This design was run with a modified .lib file in place of the original IHP SG13G2 PDK's. Gate delays, capacitances and power were changed (see the excerpt below), so these are not the results of the original IHP SG13G2. The PDK's .lef, .gds and wire RC files are unchanged.

<file path="config.mk">
export PLATFORM = ihp-sg13g2
export DESIGN_NAME = bin_to_bcd_seq_flat
export DESIGN_NICKNAME = d
export VERILOG_FILES = /design/src/rtl/bin_to_bcd_seq_pkg.sv /design/src/rtl/bin_to_bcd_seq_if.sv /design/src/rtl/bin_to_bcd_seq_digit_adj.sv /design/src/rtl/bin_to_bcd_seq.sv /design/src/flat_wrapper.sv
export SDC_FILE = /design/constraint.sdc
export NUM_CORES = 1
export LEC_CHECK = 0
export ABC_AREA = 1
export BUFFER_PORTS_ARGS = -buffer_cell sg13g2_buf_2
export CORE_ASPECT_RATIO = 1.25
export CORE_MARGIN = 22
export CORE_UTILIZATION = 57
export CTS_BUF_LIST = sg13g2_buf_4 sg13g2_buf_8 sg13g2_buf_16
export CTS_CLUSTER_SIZE = 5
export DETAILED_ROUTE_END_ITERATION = 10
export GPL_TIMING_DRIVEN = 0
export LIB_FILES = /design/modified/sg13g2_stdcell_typ_1p20V_25C.lib
export PLACE_DENSITY = 0.87
export SYNTH_ARGS = -nofsm -noshare
export SYNTH_HDL_FRONTEND = slang
export SYNTH_SLANG_ARGS = --single-unit
</file>
<file path="constraint.sdc">
create_clock -name i_clk -period 1 [get_ports i_clk]
set_clock_uncertainty 0.15 [all_clocks]
set_input_delay 0.2 -clock i_clk [delete_from_list [all_inputs] [get_ports i_clk]]
set_output_delay 0.2 -clock i_clk [all_outputs]
set_load 0.02 [all_outputs]
</file>
<file path="src/rtl/bin_to_bcd_seq_pkg.sv">
// Shared types and constants for the sequential binary-to-BCD converter.
// Optional build macro: BIN_TO_BCD_SAT_EN (saturate bcd_out to all nines on overflow).
package bcd_pkg;

  localparam int         BCD_DIGIT_W = 4;
  localparam logic [3:0] BCD_NINE    = 4'h9;

  typedef enum logic [1:0] {
    IDLE  = 2'd0,
    SHIFT = 2'd1,
    DONE  = 2'd2
  } state_e;

  // Counter must hold the value BIN_W itself, hence the +1.
  function automatic int cnt_width(input int bin_w);
    return $clog2(bin_w + 1);
  endfunction

endpackage

</file>
<file path="src/rtl/bin_to_bcd_seq_if.sv">
// Start/ready request and result bus of the binary-to-BCD converter.
interface bin_to_bcd_seq_if
  import bcd_pkg::*;
#(
  parameter int BIN_W  = 8,
  parameter int DIGITS = 3
);

  logic                          start;
  logic [BIN_W-1:0]              bin_in;
  logic                          ready;
  logic                          busy;
  logic                          valid;
  logic [BCD_DIGIT_W*DIGITS-1:0] bcd_out;
  logic                          overflow;

  modport master (
    output start, bin_in,
    input  ready, busy, valid, bcd_out, overflow
  );

  modport slave (
    input  start, bin_in,
    output ready, busy, valid, bcd_out, overflow
  );

endinterface

</file>
<file path="src/rtl/bin_to_bcd_seq_digit_adj.sv">
// Single BCD digit correction cell: adds 3 to a digit holding 5..9 so the
// following left shift carries into the next decimal digit.
module bcd_digit_adj
  import bcd_pkg::*;
(
  input  logic [BCD_DIGIT_W-1:0] i_digit,
  output logic [BCD_DIGIT_W-1:0] o_digit
);

  // Conditional +3 adjustment of one digit.
  always_comb begin
    o_digit = i_digit;
    if ((i_digit >= 4'd5) && (i_digit <= 4'd9)) begin
      o_digit = i_digit + 4'd3;
    end else begin
      o_digit = i_digit;
    end
  end

endmodule

</file>
<file path="src/rtl/bin_to_bcd_seq.sv">
// Sequential double-dabble binary-to-BCD converter.
// One iteration per clock; result and overflow flag appear with a one-cycle
// valid pulse BIN_W+1 cycles after the accepting edge.
// Optional build macro: BIN_TO_BCD_SAT_EN -- when defined, an overflowing
// result is replaced by all nines; otherwise the modulo 10^DIGITS value is kept.
module bin_to_bcd_seq
  import bcd_pkg::*;
#(
  parameter int BIN_W  = 8,
  parameter int DIGITS = 3
) (
  input  logic             i_clk,
  input  logic             i_rst,
  bin_to_bcd_seq_if.slave  bus
);

  localparam int CNT_W = cnt_width(BIN_W);
  localparam int BCD_W = BCD_DIGIT_W * DIGITS;

  state_e             r_state;
  state_e             w_next;
  logic [CNT_W-1:0]   r_cnt;
  logic [BIN_W-1:0]   r_bin;
  logic [BCD_W-1:0]   r_acc;
  logic [BCD_W-1:0]   w_adj;
  logic [BCD_W-1:0]   w_result;
  logic [BCD_W-1:0]   r_bcd_out;
  logic               r_ovf_sticky;
  logic               r_overflow;
  logic               r_valid;
  logic               r_ready;
  logic               r_busy;
  logic               w_last;

  for (genvar g = 0; g < DIGITS; g++) begin : g_adj
    bcd_digit_adj u_adj (
      .i_digit (r_acc[g*BCD_DIGIT_W +: BCD_DIGIT_W]),
      .o_digit (w_adj[g*BCD_DIGIT_W +: BCD_DIGIT_W])
    );
  end

  assign w_last = (r_cnt == CNT_W'(1));

`ifdef BIN_TO_BCD_SAT_EN
  assign w_result = r_ovf_sticky ? {DIGITS{BCD_NINE}} : r_acc;
`else
  assign w_result = r_acc;
`endif

  // State register.
  always_ff @(posedge i_clk) begin
    if (i_rst) begin
      r_state <= IDLE;
    end else begin
      r_state <= w_next;
    end
  end

  // Next-state decode: accept in IDLE, iterate in SHIFT, single DONE cycle.
  always_comb begin
    w_next = r_state;
    case (r_state)
      IDLE: begin
        if (bus.start) w_next = SHIFT;
        else           w_next = IDLE;
      end
      SHIFT: begin
        if (w_last) w_next = DONE;
        else        w_next = SHIFT;
      end
      DONE:    w_next = IDLE;
      default: w_next = IDLE;
    endcase
  end

  // Shift/add-3 datapath: load on accept, one adjust-and-shift per SHIFT cycle.
  always_ff @(posedge i_clk) begin
    if (i_rst) begin
      r_cnt        <= '0;
      r_bin        <= '0;
      r_acc        <= '0;
      r_ovf_sticky <= 1'b0;
    end else begin
      case (r_state)
        IDLE: begin
          if (bus.start) begin
            r_bin        <= bus.bin_in;
            r_acc        <= '0;
            r_ovf_sticky <= 1'b0;
            r_cnt        <= CNT_W'(BIN_W);
          end
        end
        SHIFT: begin
          r_acc        <= {w_adj[BCD_W-2:0], r_bin[BIN_W-1]};
          r_bin        <= r_bin << 1;
          // A bit leaving the top digit is a carry worth 10^DIGITS.
          r_ovf_sticky <= r_ovf_sticky | w_adj[BCD_W-1];
          r_cnt        <= r_cnt - CNT_W'(1);
        end
        default: begin
          r_cnt <= r_cnt;
        end
      endcase
    end
  end

  // Registered handshake and result outputs; results latch only on leaving DONE.
  always_ff @(posedge i_clk) begin
    if (i_rst) begin
      r_ready    <= 1'b1;
      r_busy     <= 1'b0;
      r_valid    <= 1'b0;
      r_bcd_out  <= '0;
      r_overflow <= 1'b0;
    end else begin
      r_ready <= (w_next == IDLE);
      r_busy  <= (w_next != IDLE);
      if (r_state == DONE) begin
        r_valid    <= 1'b1;
        r_bcd_out  <= w_result;
        r_overflow <= r_ovf_sticky;
      end else begin
        r_valid    <= 1'b0;
      end
    end
  end

  assign bus.ready    = r_ready;
  assign bus.busy     = r_busy;
  assign bus.valid    = r_valid;
  assign bus.bcd_out  = r_bcd_out;
  assign bus.overflow = r_overflow;

endmodule
</file>
<file path="src/flat_wrapper.sv">
// flat-port wrapper written by rule: the top's interface ports become plain ports
module bin_to_bcd_seq_flat import bcd_pkg::*;
#(
  parameter int BIN_W  = 8,
  parameter int DIGITS = 3
)
  (i_clk, i_rst, bus_start, bus_bin_in, bus_ready, bus_busy, bus_valid, bus_bcd_out, bus_overflow);
  bin_to_bcd_seq_if #(.BIN_W(BIN_W), .DIGITS(DIGITS)) bus_i ();
  input  logic i_clk;
  input  logic i_rst;
  input wire logic [$bits(bus_i.start)-1:0] bus_start;
  input wire logic [$bits(bus_i.bin_in)-1:0] bus_bin_in;
  output wire logic [$bits(bus_i.ready)-1:0] bus_ready;
  output wire logic [$bits(bus_i.busy)-1:0] bus_busy;
  output wire logic [$bits(bus_i.valid)-1:0] bus_valid;
  output wire logic [$bits(bus_i.bcd_out)-1:0] bus_bcd_out;
  output wire logic [$bits(bus_i.overflow)-1:0] bus_overflow;
  assign bus_i.start = bus_start;
  assign bus_i.bin_in = bus_bin_in;
  assign bus_ready = bus_i.ready;
  assign bus_busy = bus_i.busy;
  assign bus_valid = bus_i.valid;
  assign bus_bcd_out = bus_i.bcd_out;
  assign bus_overflow = bus_i.overflow;
  bin_to_bcd_seq #(.BIN_W(BIN_W), .DIGITS(DIGITS)) u_core (.i_clk(i_clk), .i_rst(i_rst), .bus(bus_i));
endmodule
</file>
<file path="ihp-sg13g2_excerpts/config.mk">
# Some lines of ihp-sg13g2/config.mk
# A value set with ?= is a default, which the design's own settings replace.
export DONT_USE_CELLS += \
sg13g2_lgcp_1 \
sg13g2_sighold \
sg13g2_slgcp_1 \
sg13g2_dfrbp_2
export IO_PLACER_V ?= Metal2
export IO_PLACER_H ?= Metal3
export CORE_MARGIN ?= 17.5
export PLACE_DENSITY ?= 0.65
export MIN_ROUTING_LAYER    ?= Metal2
export MAX_ROUTING_LAYER    ?= Metal5
</file>
<file path="ihp-sg13g2_excerpts/tech.lef">
# Some lines of ihp-sg13g2/lef/sg13g2_tech.lef
LAYER Metal2
  TYPE ROUTING ;
  DIRECTION VERTICAL ;
  PITCH 0.48 ;
  WIDTH 0.20 ;
END Metal2
LAYER Metal3
  TYPE ROUTING ;
  DIRECTION HORIZONTAL ;
  PITCH 0.42 ;
  WIDTH 0.20 ;
END Metal3
LAYER Metal4
  TYPE ROUTING ;
  DIRECTION VERTICAL ;
  PITCH 0.48 ;
  WIDTH 0.20 ;
END Metal4
LAYER Metal5
  TYPE ROUTING ;
  DIRECTION HORIZONTAL ;
  PITCH 0.42 ;
  WIDTH 0.20 ;
END Metal5
# Some lines of ihp-sg13g2/lef/sg13g2_stdcell.lef
SITE CoreSite
  CLASS CORE ;
  SIZE 0.48 BY 3.78 ;
END CoreSite
</file>
<file path="ihp-sg13g2_excerpts/setRC.tcl">
# Some lines of ihp-sg13g2/setRC.tcl
# Resistance in kohm and capacitance in pF, per um of wire. Final timing uses extracted values instead.
set_layer_rc -layer Metal2 -resistance 2.53519E-03 -capacitance 1.69121E-04
set_layer_rc -layer Metal3 -resistance 1.54329E-03 -capacitance 1.82832E-04
set_layer_rc -layer Metal4 -resistance 6.31424E-04 -capacitance 1.66454E-04
set_layer_rc -layer Metal5 -resistance 6.84051E-04 -capacitance 8.57431E-05
set_wire_rc -signal -resistance 2.07259E-03 -capacitance 1.73072E-04
set_wire_rc -clock -resistance 2.48603E-03 -capacitance 1.44812E-04
</file>
<file path="ihp-sg13g2_excerpts/modified/cells.lib">
/* Modified .lib (not the original IHP SG13G2 values) */
/* Excerpt of the modified library that the flow read. Cells: for some kinds of gate, the type with
   the most instances after synthesis (run 1). It also covers part of the worst setup path after
   synthesis (run 1). Delay tables are given for some arcs of that path, cut to the rows and columns
   near its slews and loads. The other tables are samples, cut to their first index points. Other
   cells, attributes and tables are omitted. */
/* /design/modified/sg13g2_stdcell_typ_1p20V_25C.lib (modified) */
library (sg13g2_stdcell_typ_1p20V_25C) {
  delay_model : table_lookup;
  capacitive_load_unit (1,pf);
  leakage_power_unit : "1pW";
  time_unit : "1ns";
  voltage_unit : "1V";
  nom_voltage : 1.2;
  power_lut_template (POWER_7x7ds1) {
    variable_1 : input_transition_time;
    variable_2 : total_output_net_capacitance;
  }
  lu_table_template (TIMING_DELAY_7x7ds1) {
    variable_1 : input_net_transition;
    variable_2 : total_output_net_capacitance;
  }
  power_lut_template (passive_POWER_7x1ds1) {
    variable_1 : input_transition_time;
  }
  cell (sg13g2_a21oi_1) {
    area : 9.072;
    cell_leakage_power : 256.428;
    pin (Y) {
      direction : "output";
      function : "!((A1*A2)+B1)";
      max_capacitance : 0.3;
      timing () {
        related_pin : "A1";
        timing_sense : negative_unate;
        timing_type : combinational;
        cell_rise (TIMING_DELAY_7x7ds1) {
          index_1 ("0.0186, 0.0966");
          index_2 ("0.001, 0.0234, 0.039");
          values ( \
            "0.0408119, 0.155472, 0.2338", \
            "0.0632036, 0.183711, 0.262409" \
          );
        }
      }
      internal_power () {
        related_pin : "B1";
        rise_power (POWER_7x7ds1) {
          index_1 ("0.0186, 0.0966, 0.174");
          index_2 ("0.001, 0.0234");
          values ( \
            "0.00132287, 0.00158681", \
            "0.0012878, 0.00144001", \
            "0.00137864, 0.00139485" \
          );
        }
      }
    }
    pin (A1) {
      direction : "input";
      capacitance : 0.00316462;
      rise_capacitance : 0.00313522;
      fall_capacitance : 0.00319402;
    }
    pin (A2) {
      direction : "input";
      capacitance : 0.00320196;
      rise_capacitance : 0.00325061;
      fall_capacitance : 0.00315332;
    }
    pin (B1) {
      direction : "input";
      capacitance : 0.0030222;
      rise_capacitance : 0.00309624;
      fall_capacitance : 0.00294818;
    }
  }
  cell (sg13g2_and2_1) {
    area : 9.072;
    cell_leakage_power : 266.963;
    pin (X) {
      direction : "output";
      function : "(A*B)";
      max_capacitance : 0.3;
      timing () {
        related_pin : "A";
        timing_sense : positive_unate;
        timing_type : combinational;
        cell_rise (TIMING_DELAY_7x7ds1) {
          index_1 ("0.0186, 0.0966, 0.174");
          index_2 ("0.001, 0.0234, 0.039");
          values ( \
            "0.0503861, 0.102662, 0.135877", \
            "0.0748503, 0.127866, 0.161023", \
            "0.0909044, 0.144548, 0.177876" \
          );
        }
      }
    }
    pin (A) {
      direction : "input";
      capacitance : 0.00216118;
      rise_capacitance : 0.00216271;
      fall_capacitance : 0.00215963;
    }
    pin (B) {
      direction : "input";
      capacitance : 0.0021557;
      rise_capacitance : 0.00220107;
      fall_capacitance : 0.00211033;
    }
  }
  cell (sg13g2_buf_1) {
    area : 7.2576;
    cell_leakage_power : 138.999;
    pin (X) {
      direction : "output";
      function : "A";
      max_capacitance : 0.3;
      timing () {
        related_pin : "A";
        timing_sense : positive_unate;
        timing_type : combinational;
        cell_rise (TIMING_DELAY_7x7ds1) {
          index_1 ("0.0186, 0.0966");
          index_2 ("0.001, 0.0234");
          values ( \
            "0.0283295, 0.0657295", \
            "0.0472954, 0.08506" \
          );
        }
      }
    }
    pin (A) {
      direction : "input";
      capacitance : 0.00160701;
      rise_capacitance : 0.00162784;
      fall_capacitance : 0.00158618;
    }
  }
  cell (sg13g2_dfrbpq_1) {
    area : 48.9888;
    cell_leakage_power : 954.665;
    pin (Q) {
      direction : "output";
      function : "IQ";
      max_capacitance : 0.3;
      timing () {
        related_pin : "CLK";
        timing_sense : non_unate;
        timing_type : rising_edge;
        cell_rise (TIMING_DELAY_7x7ds1) {
          index_1 ("0.0186, 0.0966, 0.174");
          index_2 ("0.001, 0.0234");
          values ( \
            "0.135991, 0.192754", \
            "0.168678, 0.225941", \
            "0.19101, 0.248168" \
          );
        }
      }
    }
    pin (CLK) {
      direction : "input";
      capacitance : 0.00293586;
      rise_capacitance : 0.00314751;
      fall_capacitance : 0.00268893;
      internal_power () {
        rise_power (passive_POWER_7x1ds1) {
          index_1 ("0.0186, 0.0966");
          values ( \
            "0.00596527, 0.00575667" \
          );
        }
      }
    }
    pin (D) {
      direction : "input";
      capacitance : 0.0015048;
      rise_capacitance : 0.0014941;
      fall_capacitance : 0.0015155;
    }
    pin (RESET_B) {
      direction : "input";
      capacitance : 0.00539186;
      rise_capacitance : 0.00540239;
      fall_capacitance : 0.00538308;
    }
    ff (IQ,IQN) {
      clear : "RESET_B'";
      clocked_on : "CLK";
      next_state : "D";
    }
  }
  cell (sg13g2_inv_1) {
    area : 5.4432;
    cell_leakage_power : 105.215;
    pin (Y) {
      direction : "output";
      function : "!(A)";
      max_capacitance : 0.3;
    }
    pin (A) {
      direction : "input";
      capacitance : 0.00232263;
      rise_capacitance : 0.00236455;
      fall_capacitance : 0.00228073;
    }
  }
  cell (sg13g2_inv_2) {
    area : 7.2576;
    pin (Y) {
      direction : "output";
      function : "!(A)";
      max_capacitance : 0.6;
      timing () {
        related_pin : "A";
        timing_sense : negative_unate;
        timing_type : combinational;
        cell_rise (TIMING_DELAY_7x7ds1) {
          index_1 ("0.0186, 0.0966");
          index_2 ("0.001, 0.0468, 0.078");
          values ( \
            "0.0153783, 0.0724998, 0.109692", \
            "0.0289506, 0.108976, 0.147659" \
          );
        }
        cell_fall (TIMING_DELAY_7x7ds1) {
          index_1 ("0.0966, 0.174");
          index_2 ("0.001, 0.0468");
          values ( \
            "0.0294276, 0.100834", \
            "0.0369475, 0.130023" \
          );
        }
      }
    }
    pin (A) {
      direction : "input";
      capacitance : 0.00459665;
      rise_capacitance : 0.00467888;
      fall_capacitance : 0.00451441;
    }
  }
  cell (sg13g2_nand2_1) {
    area : 7.2576;
    cell_leakage_power : 129.181;
    pin (Y) {
      direction : "output";
      function : "!(A*B)";
      max_capacitance : 0.3;
    }
    pin (A) {
      direction : "input";
      capacitance : 0.00227988;
      rise_capacitance : 0.00231284;
      fall_capacitance : 0.00224693;
    }
    pin (B) {
      direction : "input";
      capacitance : 0.00235271;
      rise_capacitance : 0.00244586;
      fall_capacitance : 0.00225956;
    }
  }
  cell (sg13g2_nand2_2) {
    area : 10.8864;
    pin (Y) {
      direction : "output";
      function : "!(A*B)";
      max_capacitance : 0.6;
      timing () {
        related_pin : "A";
        timing_sense : negative_unate;
        timing_type : combinational;
        cell_fall (TIMING_DELAY_7x7ds1) {
          index_1 ("0.0966, 0.174, 0.3294");
          index_2 ("0.001, 0.0468");
          values ( \
            "0.0491508, 0.171584", \
            "0.061064, 0.207901", \
            "0.0770989, 0.265041" \
          );
        }
      }
    }
    pin (A) {
      direction : "input";
      capacitance : 0.00441738;
      rise_capacitance : 0.00449053;
      fall_capacitance : 0.00434423;
    }
    pin (B) {
      direction : "input";
      capacitance : 0.00451337;
      rise_capacitance : 0.00470232;
      fall_capacitance : 0.00432442;
    }
  }
  cell (sg13g2_nor2_1) {
    area : 7.2576;
    cell_leakage_power : 144.287;
    pin (Y) {
      direction : "output";
      function : "!(A+B)";
      max_capacitance : 0.3;
    }
    pin (A) {
      direction : "input";
      capacitance : 0.00322312;
      rise_capacitance : 0.00319291;
      fall_capacitance : 0.00325333;
    }
    pin (B) {
      direction : "input";
      capacitance : 0.0030942;
      rise_capacitance : 0.00317234;
      fall_capacitance : 0.00301606;
    }
  }
  cell (sg13g2_nor2_2) {
    area : 10.8864;
    pin (Y) {
      direction : "output";
      function : "!(A+B)";
      max_capacitance : 0.3;
      timing () {
        related_pin : "B";
        timing_sense : negative_unate;
        timing_type : combinational;
        cell_rise (TIMING_DELAY_7x7ds1) {
          index_1 ("0.0186, 0.0966");
          index_2 ("0.001, 0.0234, 0.039");
          values ( \
            "0.0229851, 0.0734947, 0.107281", \
            "0.0381728, 0.0985991, 0.133144" \
          );
        }
      }
    }
    pin (A) {
      direction : "input";
      capacitance : 0.00615152;
      rise_capacitance : 0.00610306;
      fall_capacitance : 0.00619998;
    }
    pin (B) {
      direction : "input";
      capacitance : 0.00594058;
      rise_capacitance : 0.00609619;
      fall_capacitance : 0.00578496;
    }
  }
  cell (sg13g2_nor2b_1) {
    area : 9.072;
    pin (Y) {
      direction : "output";
      function : "!(A+!B_N)";
      max_capacitance : 0.3;
      timing () {
        related_pin : "B_N";
        timing_sense : positive_unate;
        timing_type : combinational;
        cell_fall (TIMING_DELAY_7x7ds1) {
          index_1 ("0.0186, 0.0966");
          index_2 ("0.001, 0.0234, 0.039");
          values ( \
            "0.0436072, 0.0835601, 0.109457", \
            "0.0683196, 0.109146, 0.135101" \
          );
        }
      }
    }
    pin (A) {
      direction : "input";
      capacitance : 0.00309889;
      rise_capacitance : 0.00317722;
      fall_capacitance : 0.00302055;
    }
    pin (B_N) {
      direction : "input";
      capacitance : 0.00240189;
      rise_capacitance : 0.0024339;
      fall_capacitance : 0.00236988;
    }
  }
  cell (sg13g2_o21ai_1) {
    area : 9.072;
    cell_leakage_power : 287.473;
    pin (Y) {
      direction : "output";
      function : "!((A1+A2)*B1)";
      max_capacitance : 0.3;
      timing () {
        related_pin : "A2";
        timing_sense : negative_unate;
        timing_type : combinational;
        cell_rise (TIMING_DELAY_7x7ds1) {
          index_1 ("0.0186, 0.0966, 0.174");
          index_2 ("0.001, 0.0234, 0.039");
          values ( \
            "0.0485416, 0.179582, 0.268701", \
            "0.0729548, 0.209153, 0.298564", \
            "0.0900899, 0.23804, 0.327814" \
          );
        }
      }
      internal_power () {
        related_pin : "B1";
        rise_power (POWER_7x7ds1) {
          index_1 ("0.0186, 0.0966");
          index_2 ("0.001, 0.0234");
          values ( \
            "0.00127734, 0.0016647", \
            "0.00116167, 0.00148667" \
          );
        }
      }
    }
    pin (A1) {
      direction : "input";
      capacitance : 0.00252866;
      rise_capacitance : 0.00259813;
      fall_capacitance : 0.00245919;
    }
    pin (A2) {
      direction : "input";
      capacitance : 0.00250545;
      rise_capacitance : 0.00264566;
      fall_capacitance : 0.00236525;
    }
    pin (B1) {
      direction : "input";
      capacitance : 0.00240722;
      rise_capacitance : 0.00247472;
      fall_capacitance : 0.00233973;
    }
  }
  cell (sg13g2_tiehi) {
    area : 7.2576;
    cell_leakage_power : 84.7765;
    pin (L_HI) {
      direction : "output";
      function : "1";
    }
  }
  cell (sg13g2_xnor2_1) {
    area : 14.5152;
    cell_leakage_power : 444.069;
    pin (Y) {
      direction : "output";
      function : "!(A^B)";
      max_capacitance : 0.3;
      timing () {
        related_pin : "A";
        timing_sense : non_unate;
        timing_type : combinational;
        cell_rise (TIMING_DELAY_7x7ds1) {
          index_1 ("0.0186, 0.0966");
          index_2 ("0.001, 0.0234");
          values ( \
            "0.0299179, 0.102528", \
            "0.0450658, 0.120221" \
          );
        }
      }
    }
    pin (A) {
      direction : "input";
      capacitance : 0.00579044;
      rise_capacitance : 0.00582463;
      fall_capacitance : 0.00575626;
    }
    pin (B) {
      direction : "input";
      capacitance : 0.00524096;
      rise_capacitance : 0.0052629;
      fall_capacitance : 0.00521902;
    }
  }
}
</file>
(results with the modified .lib)
=== Word level (Yosys, flattened, before mapping) ===
Cells that the tools add are included.

* Register bits after elaboration: 43
* Input port bits: 11
* Output and inout port bits: 16

* Add/subtract/negate cells: 4
* $lt $le $gt $ge: 6
* Equality and inequality tests: 4
* Multiplexer cells: 15
* Bitwise gates (word level): 1
* Reductions and logical operators: 8

{| class="wikitable"
|+ Operators by type and width
! kind !! number
|-
| one-hot mux 12 bit (2 select lines) || 1
|-
| two-way mux 4 bit || 4
|-
| one-hot mux 8 bit (2 select lines) || 1
|-
| adder 4 x 2 -> 4 bit, second input constant || 3
|-
| >= comparator 4 x 3 -> 1 bit, second input constant || 3
|-
| <= comparator 4 bit, second input constant || 3
|-
| two-way mux 12 bit || 1
|-
| two-way mux 8 bit || 1
|-
| one-hot mux 4 bit (2 select lines) || 1
|-
| == test 4 x 1 -> 1 bit, second input constant || 1
|-
| zero test 2 bit || 2
|-
| one-hot mux 2 bit (2 select lines) || 1
|-
| nonzero test 2 bit || 2
|-
| subtractor 4 x 1 -> 4 bit, second input constant || 1
|-
| logical AND 1 bit || 3
|-
| two-way mux 1 bit || 3
|-
| == test 2 x 1 -> 1 bit, second input constant || 1
|-
| == test 2 bit, second input constant || 1
|-
| two-way mux 2 bit || 1
|-
| != test 2 bit, second input constant || 1
|-
| one-hot mux 1 bit (2 select lines) || 1
|-
| AND reduction 2 bit || 1
|-
| OR 1 bit || 1
|}

=== Logic depth before layout (Yosys ltp) ===
Gate-level depths: netlist (run 1).

* Word-level depth: 5
* Gate-level depth with buffers: 9

=== Hierarchy ===
A second synthesis (run 1) with hierarchy kept.

* Cell total of the unflattened synthesis: 233
* Area total of the unflattened synthesis: 3907.7 um^2

{| class="wikitable"
|+ By module, submodules not included
! module !! instances !! cells each !! area each (um^2) !! sequential area each (um^2)
|-
| bin_to_bcd_seq || 1 || 188 || 3428.7 || 2106.5
|-
| bcd_digit_adj || 3 || 15 || 159.7 || 0.0
|}

=== Least setup slack after synthesis (run 1) ===
Ideal clock, no wire load.

* Path type: input to register
* Start: in bus_start
* End: reg u_core.r_acc[10]
* Library setup time: 0.098 ns
* Arrival: 0.629 ns
* Path slack: 0.123 ns
* Stages on the path: 6
* Path through: o21ai_1 inv_2 nor2_2 nand2_2 nor2b_1 inv_2

* Longest elaborated chain between the ends: 2

{| class="wikitable"
|+ RTL lines
! item !! line !! RTL
|-
| start: declaration || flat_wrapper.sv:11 || <nowiki>input wire logic [$bits(bus_i.start)-1:0] bus_start;</nowiki>
|-
| != test 2 bit (no source line) || - ||
|-
| AND reduction 2 bit (no source line) || - ||
|-
| end signal: assignment || bin_to_bcd_seq.sv:94 || <nowiki>r_acc <= {w_adj[BCD_W-2:0], r_bin[BIN_W-1]};</nowiki>
|-
| end: declaration || bin_to_bcd_seq.sv:24 || <nowiki>logic [BCD_W-1:0] r_acc;</nowiki>
|}

Every way passes these cells.
A chain may end at the register's enable or synchronous reset.

=== Final worst setup path (run 1) ===
* Start: reg u_core.r_state[1]
* End: reg u_core.r_acc[10]

* Longest elaborated chain between the ends: 3
* Elaborated cells on any way between the ends: 6
* Classes of those cells: eq/ne: 2; mux: 1; reduce/logical: 3

{| class="wikitable"
|+ RTL lines
! item !! line !! RTL
|-
| start: declaration || bin_to_bcd_seq.sv:20 || <nowiki>state_e r_state;</nowiki>
|-
| start signal: assignment || bin_to_bcd_seq.sv:55 || <nowiki>r_state <= w_next;</nowiki>
|-
| == test 2 x 1 -> 1 bit / zero test 2 bit (equally long branches) || bin_to_bcd_seq.sv:84 || <nowiki>case (r_state)</nowiki>
|-
| nonzero test 2 bit (no source line) / != test 2 bit (equally long branches) || - ||
|-
| AND reduction 2 bit (no source line) || - ||
|}

Parallel ways exist; a longest one is shown, timed or not.

=== The excerpt's cells in the synthesized netlist (run 1) ===
{| class="wikitable"
|+ Cells by type
! cell !! number !! area of all instances (um^2)
|-
| dfrbpq_1 || 43 || 2106.5
|-
| inv_1 || 31 || 168.7
|-
| o21ai_1 || 30 || 272.2
|-
| nor2_1 || 29 || 210.5
|-
| a21oi_1 || 27 || 244.9
|-
| nand2_1 || 13 || 94.3
|-
| nor2b_1 || 12 || 108.9
|-
| buf_1 || 7 || 50.8
|-
| nor2_2 || 5 || 54.4
|-
| xnor2_1 || 4 || 58.1
|-
| inv_2 || 4 || 29.0
|-
| nand2_2 || 2 || 21.8
|-
| and2_1 || 1 || 9.1
|-
| tiehi || 1 || 7.3
|-
| types not in the excerpt (7) || 25 || 252.1
|-
| total || 234 || 3688.6
|}

=== Worst setup path after synthesis (run 1), arc by arc ===
Ideal clock, no wire load.

* Path type: input to register
* Arrival at the input port: 0.2000 ns

{| class="wikitable"
|+ Arc by arc
! cell !! pins !! edge in and out !! slew at the input (ns) !! fanout !! output load (pF) !! arc delay (ns)
|-
| o21ai_1 || A2 to Y || fall to rise || 0.0000 || 4 || 0.0162 || 0.1309
|-
| inv_2 || A to Y || rise to fall || 0.1608 || 5 || 0.0173 || 0.0674
|-
| nor2_2 || B to Y || fall to rise || 0.0484 || 8 || 0.0326 || 0.1031
|-
| nand2_2 || A to Y || rise to fall || 0.1123 || 1 || 0.0024 || 0.0554
|-
| nor2b_1 || B_N to Y || fall to fall || 0.0376 || 1 || 0.0045 || 0.0559
|-
| inv_2 || A to Y || fall to rise || 0.0218 || 1 || 0.0015 || 0.0166
|}

* Arrival: 0.6292 ns
* Required time: 0.7522 ns
* Path slack: 0.1230 ns

(results with the modified .lib)
==> flow_summary_export.csv, run 1 <==
group,metric,value,unit
placement,place_congestion,0.492,
final_layout,seqCellArea,2110,µm²
global_routing,overflow,0,
placement,port_buffers,25,
worst_hold_path,hold_depth,1,
clock_network,clk_pin_slew,0.03,ns
final_layout,final_nets,338,
logic_synthesis,synthDistinctLibCells,21,
logic_synthesis,avgSynthCellArea,15.8,µm²
die,dieArea,15500,µm²
final_layout,final_cell_mix,"43 x tiehi, 42 x dfrbpq_1, 30 x inv_1, 30 x o21ai_1, 28 x nor2_1",
placement,place_inst,308,
timing,setup_viol,0,
final_layout,finalInstanceArea,4550,µm²
global_routing,grt_pass1_vias,1717,
clock_network,tritoncts,"built",
timing,fin_crit,0.931,ns
worst_hold_path,min_path_type,"reg2reg",
final_layout,antenna_cells,0,
final_layout,finish.utilization,0.732,
global_routing,grt_antenna_before_repair,0,
clock_network,clkSinkCount,43,
drt,routed_wl,6680,µm
die,core_area,6220,µm²
die,n_tap_cell,0,
clock_network,clk-insertion-delay-late,0.11,ns
placement,pre_cts_ws,-0.0966,ns
worst_setup_path,cp.arrival,0.80,ns
die,initial_core_util,0.593,
clock_network,cts_buffer_depth,2,
final_layout,nFillCells,318,
logic_synthesis,yosysSeqAreaShare,0.571,
timing,drv_fanout,0,
die,die_x,116,µm
timing,maxSlewViolCount,0,
global_routing,grt_pass1_wl,10400,µm
final_layout,area_growth,23.3,%
timing,postLayoutSetupSlackWorst,0.0690,ns
clock_network,root_buffer,"buf_4",
job,drv_cap,0,
timing,whs,0.0908,ns
final_layout,final_common_cell,"tiehi",
drt,drt_iter0_drc,148,
final_layout,multi_input_area,1310,µm²
logic_synthesis,syn_inst,234,
worst_setup_path,crit_path_start_kind,"flop",
power,fin_total_pwr,2.45,mW
status,status,"finished, final reports clean",
final_layout,drive_gt1_frac,0.176,
worst_setup_path,worstSetupEndpointType,"flop",
die,num_io_pins,27,
worst_setup_path,worst_ep_required_time,0.87,ns
global_routing,grt_start_max_net_pins,9,
timing,fin_setup_tns,0,ns
worst_setup_path,critPathKind,"reg2reg",
logic_synthesis,synth_warnings,1,
drt,dr.pass1.iters,4,
drt,ant_nets,0,
clock_network,cts_buffers,9,
placement,hpwl,5010,µm
final_layout,instances_no_fill,330,
die,row_count,23,
drt,wl_per_cell,20.2,µm
drt,via_per_inst,5.32,
logic_synthesis,ys_seq_elements,43,
clock_network,cts_max_level,3,
timing,clock.fmax,1.07,GHz
timing,tightest_slew,0.131,ns
timing,final_hold_viol_count,0,
timing,slew_headroom,0.948,
global_routing,grt_use_total,0.0613,
logic_synthesis,syn-cell-area,3690,µm²
die,die_y,134,µm
power,ir_drop,4760,µV
power,cellLeakagePower,191,nW
timing,min_period_over_period,0.931,
drt,drcViolationCount,0,
drt,dr_total_vias,1754,
placement,dpl-instance-area,4270,µm²
worst_setup_path,worst-path-max-fanout,7,
worst_setup_path,reg2reg_depth,8,
power,power_density,539,nW/µm²
[worst paths after layout]
check / start / end / slack [ns]
min reg2reg: u_core.r_state[0] / u_core.bus.valid / 0.09
max reg2reg: u_core.r_state[1] / u_core.r_acc[10] / 0.07
min: u_core.r_state[0] / u_core.bus.valid / 0.09
max: u_core.r_state[1] / u_core.r_acc[10] / 0.07
[sequential cells by signal, indices dropped and copies added, names as in the netlist]
register             count
u_core.bus.bcd_out      12
u_core.bus.busy          1
u_core.bus.overflow      1
u_core.bus.ready         1
u_core.bus.valid         1
u_core.r_acc            12
u_core.r_bin             8
u_core.r_cnt             4
u_core.r_ovf_sticky      1
u_core.r_state           2
[synth_stat cells, drive strengths merged]
library cell / count / area (µm²)
dfrbpq: 43 / 2110
inv: 37 / 220
nor2: 34 / 265
o21ai: 30 / 272
a21oi: 27 / 245
nand2: 15 / 116
nor3: 14 / 134
nor2b: 12 / 109
buf: 7 / 50.8
xnor2: 4 / 58.1
a22oi: 3 / 32.5
nand3: 3 / 27.2
nor4: 2 / 21.8
a221oi: 1 / 14.5
and2: 1 / 9.07
tiehi: 1 / 7.26
[kinds of logic (layout without fill, tap and decap cells)]
logic type | Yosys count | in the layout | synth area share
AO/OA/AOI/OAI | 61 | 61 | 0.153
XOR/XNOR | 4 | 4 | 0.0157
buffers and inverters | 44 | 98 | 0.0733
flip-flops | 43 | 43 | 0.571
other | 1 | 43 | 0.00197
AND/OR/NAND/NOR | 81 | 81 | 0.185
[where the power goes]
| group | internal, mW | switching (mW) |
|---|---|---|
| Sequential | 1.31 | 0.0286 |
| Clock | 0.481 | 0.373 |
| Combinational | 0.0803 | 0.174 |
[area by class of cell]
cell class	instances	share of cell area
Tie cell	43	0.0686
Inverter	37	0.0487
Timing Repair Buffer	40	0.0758
Sequential cell	43	0.464
Multi-Input combinational cell	146	0.288
Buffer	7	0.0112
Clock buffer	14	0.0447
[worst max-delay path: stages (launching register included)]
cell,delay [ns]
dfrbpq_1,0.18
inv_1,0.07
o21ai_1,0.07
inv_2,0.08
nor2_2,0.12
buf_1,0.06
nand2_2,0.04
nor2b_1,0.06
inv_2,0.02
[what timing repair did]
| item | CTS | global route |
|---|---|---|
| resized for setup | 2 | 4 |
| setup buffers | 1 | 7 |
| hold buffers | 0 | 0 |
| endpoints found under the setup margin | 15 | 17 |
| pin swaps | 1 | 2 |
[routing by layer]
| metal | vias up | wire length [µm] | GRT usage |
|---|---|---|---|
| Metal1 | 950 | - | - |
| Metal2 | 766 | 3800 | 0.171 |
| Metal3 | 38 | 2700 | 0.0866 |
| Metal4 | 0 | 181 | 0 |
| Metal5 | - | 0 | 0 |
Note: power is estimated with default switching activity, not from simulation.
==> run 2: changes to the inputs <==
RECOVER_POWER = 100   (was unset)
(results with the modified .lib)
==> flow_summary_export.csv, run 2 (synthesized netlist as in run 1, its figures left out) <==
group,metric,value,unit
drt,ant_nets,0,
drt,dr_total_vias,1737,
drt,drt_iter0_drc,147,
worst_setup_path,cp.arrival,0.79,ns
die,num_io_pins,27,
global_routing,grt_use_total,0.0613,
die,n_tap_cell,0,
final_layout,drive_gt1_frac,0.118,
final_layout,finish.utilization,0.726,
job,drv_cap,0,
die,die_y,134,µm
drt,wl_metal3,2660,µm
worst_setup_path,worst-path-max-fanout,8,
final_layout,nFillCells,332,
final_layout,instances_no_fill,330,
timing,final_hold_viol_count,0,
final_layout,final_nets,338,
worst_setup_path,crit_path_start_kind,"flop",
timing,setup_viol,0,
global_routing,grt_pass1_vias,1717,
drt,drt-metal2-wl,3930,µm
worst_setup_path,critPathSlowestCell,"dfrbpq_1",
timing,rsz0062_at_grt,"no",
global_routing,overflow,0,
worst_hold_path,min_path_type,"reg2reg",
clock_network,root_buffer,"buf_4",
timing,fin_setup_tns,0,ns
worst_setup_path,worst_ep_required_time,0.86,ns
timing,maxSlewViolCount,0,
drt,wl_per_cell,20.3,µm
timing,tightest_slew,0.137,ns
clock_network,cts_max_level,3,
drt,routed_wl,6700,µm
worst_setup_path,critical_path.top_delay_family,"buffers and inverters",
clock_network,clk-insertion-delay-late,0.11,ns
global_routing,grt_pass1_wl,10400,µm
global_routing,grt_start_max_net_pins,9,
drt,dr.pass1.iters,4,
clock_network,clkSinkCount,43,
placement,port_buffers,25,
status,status,"finished, final reports clean",
worst_setup_path,critPathKind,"reg2reg",
placement,place_congestion,0.492,
clock_network,tritoncts,"built",
final_layout,area_growth,22.3,%
timing,min_period_over_period,0.928,
timing,fin_crit,0.928,ns
worst_setup_path,crit_chain,"inv_1 -> o21ai_1 -> buf_1 -> nor2_2 -> buf_1 -> inv_1 -> o21ai_1",
final_layout,final_common_cell,"tiehi",
clock_network,cts_buffers,9,
final_layout,final_cell_mix,"43 x tiehi, 42 x dfrbpq_1, 37 x buf_1",
clock_network,cts_buffer_depth,2,
placement,place_inst,308,
worst_setup_path,worstSetupEndpointType,"flop",
power,power_density,543,nW/µm²
die,dieArea,15500,µm²
clock_network,clk_pin_slew,0.03,ns
die,row_count,23,
drt,drcViolationCount,0,
die,core_area,6220,µm²
worst_setup_path,critPathMaxStageDelay,0.17,ns
power,ir_drop,4810,µV
drt,via_per_inst,5.26,
timing,drv_fanout,0,
timing,slew_headroom,0.945,
die,die_x,116,µm
drt,wl_metal4,116,µm
final_layout,antenna_cells,0,
power,cellLeakagePower,188,nW
die,initial_core_util,0.593,
timing,clock.fmax,1.08,GHz
worst_setup_path,critPathBufInv,4,
placement,hpwl,5010,µm
global_routing,grt_antenna_before_repair,0,
power,fin_total_pwr,2.45,mW
-- run 2: changes by cell type in the layout (fill, tap and decap cells not counted) --
cell	delta
inv_2	-1
buf_2	-17
buf_1	+17
nor2_2	-1
inv_1	+1
nor2_1	+1
-- run 2: power breakdown --
group | total, mW | switching, mW | internal (mW)
Combinational | 0.251 | 0.174 | 0.0770
Sequential | 1.34 | 0.0282 | 1.31
Clock | 0.859 | 0.378 | 0.481
Total | 2.45 | 0.580 | 1.87
-- run 2: path summary, 6_finish.rpt --
check | from | end | slack [ns] | depth (start not counted)
worst max register to register | u_core.r_state[1] | u_core.r_bin[7] | 0.07 | 7
worst min register to register | u_core.r_state[0] | u_core.bus.valid | 0.09 | 1
worst min-delay path | u_core.r_state[0] | u_core.bus.valid | 0.09 | 1
worst max-delay path | u_core.r_state[1] | u_core.r_bin[7] | 0.07 | 7
-- run 2: cell type report --
class | count | area, µm² | area share
Clock buffer | 14 | 203 | 0.0450
Tie cell | 43 | 312 | 0.0692
Inverter | 37 | 220 | 0.0487
Buffer | 7 | 50.8 | 0.0113
Timing Repair Buffer | 40 | 314 | 0.0696
Sequential cell | 43 | 2110 | 0.467
Multi-Input combinational cell | 146 | 1300 | 0.289
-- run 2: timing repair --
| action | 4_1_cts | 5_1_grt |
|---|---|---|
| hold buffers | 0 | 0 |
| hold endpoints to repair | 0 | 0 |
| resized for setup | 2 | 4 |
| setup buffers | 1 | 7 |
| endpoints found under the setup margin | 15 | 17 |
| pin swaps | 1 | 2 |
-- run 2: metal layers --
layer	track usage	share of wire	up-vias
Metal1	-	-	945
Metal2	0.171	0.59	759
Metal3	0.0866	0.40	33
Metal4	0	0.017	0
Metal5	0	0	-
-- run 2: through the flow --
stage          setup slack, ns  instance area [µm²]  hold slack, ns
2_1_floorplan            0.123                 3990          0.0676
3_3_place_gp           -0.0571                 4220          0.0792
3_5_place_dp           -0.0966                 4270          0.0888
4_1_cts                 0.0278                 4490          0.0875
5_1_grt                0.00103                 4510          0.0944
6_report                0.0716                 4510          0.0857
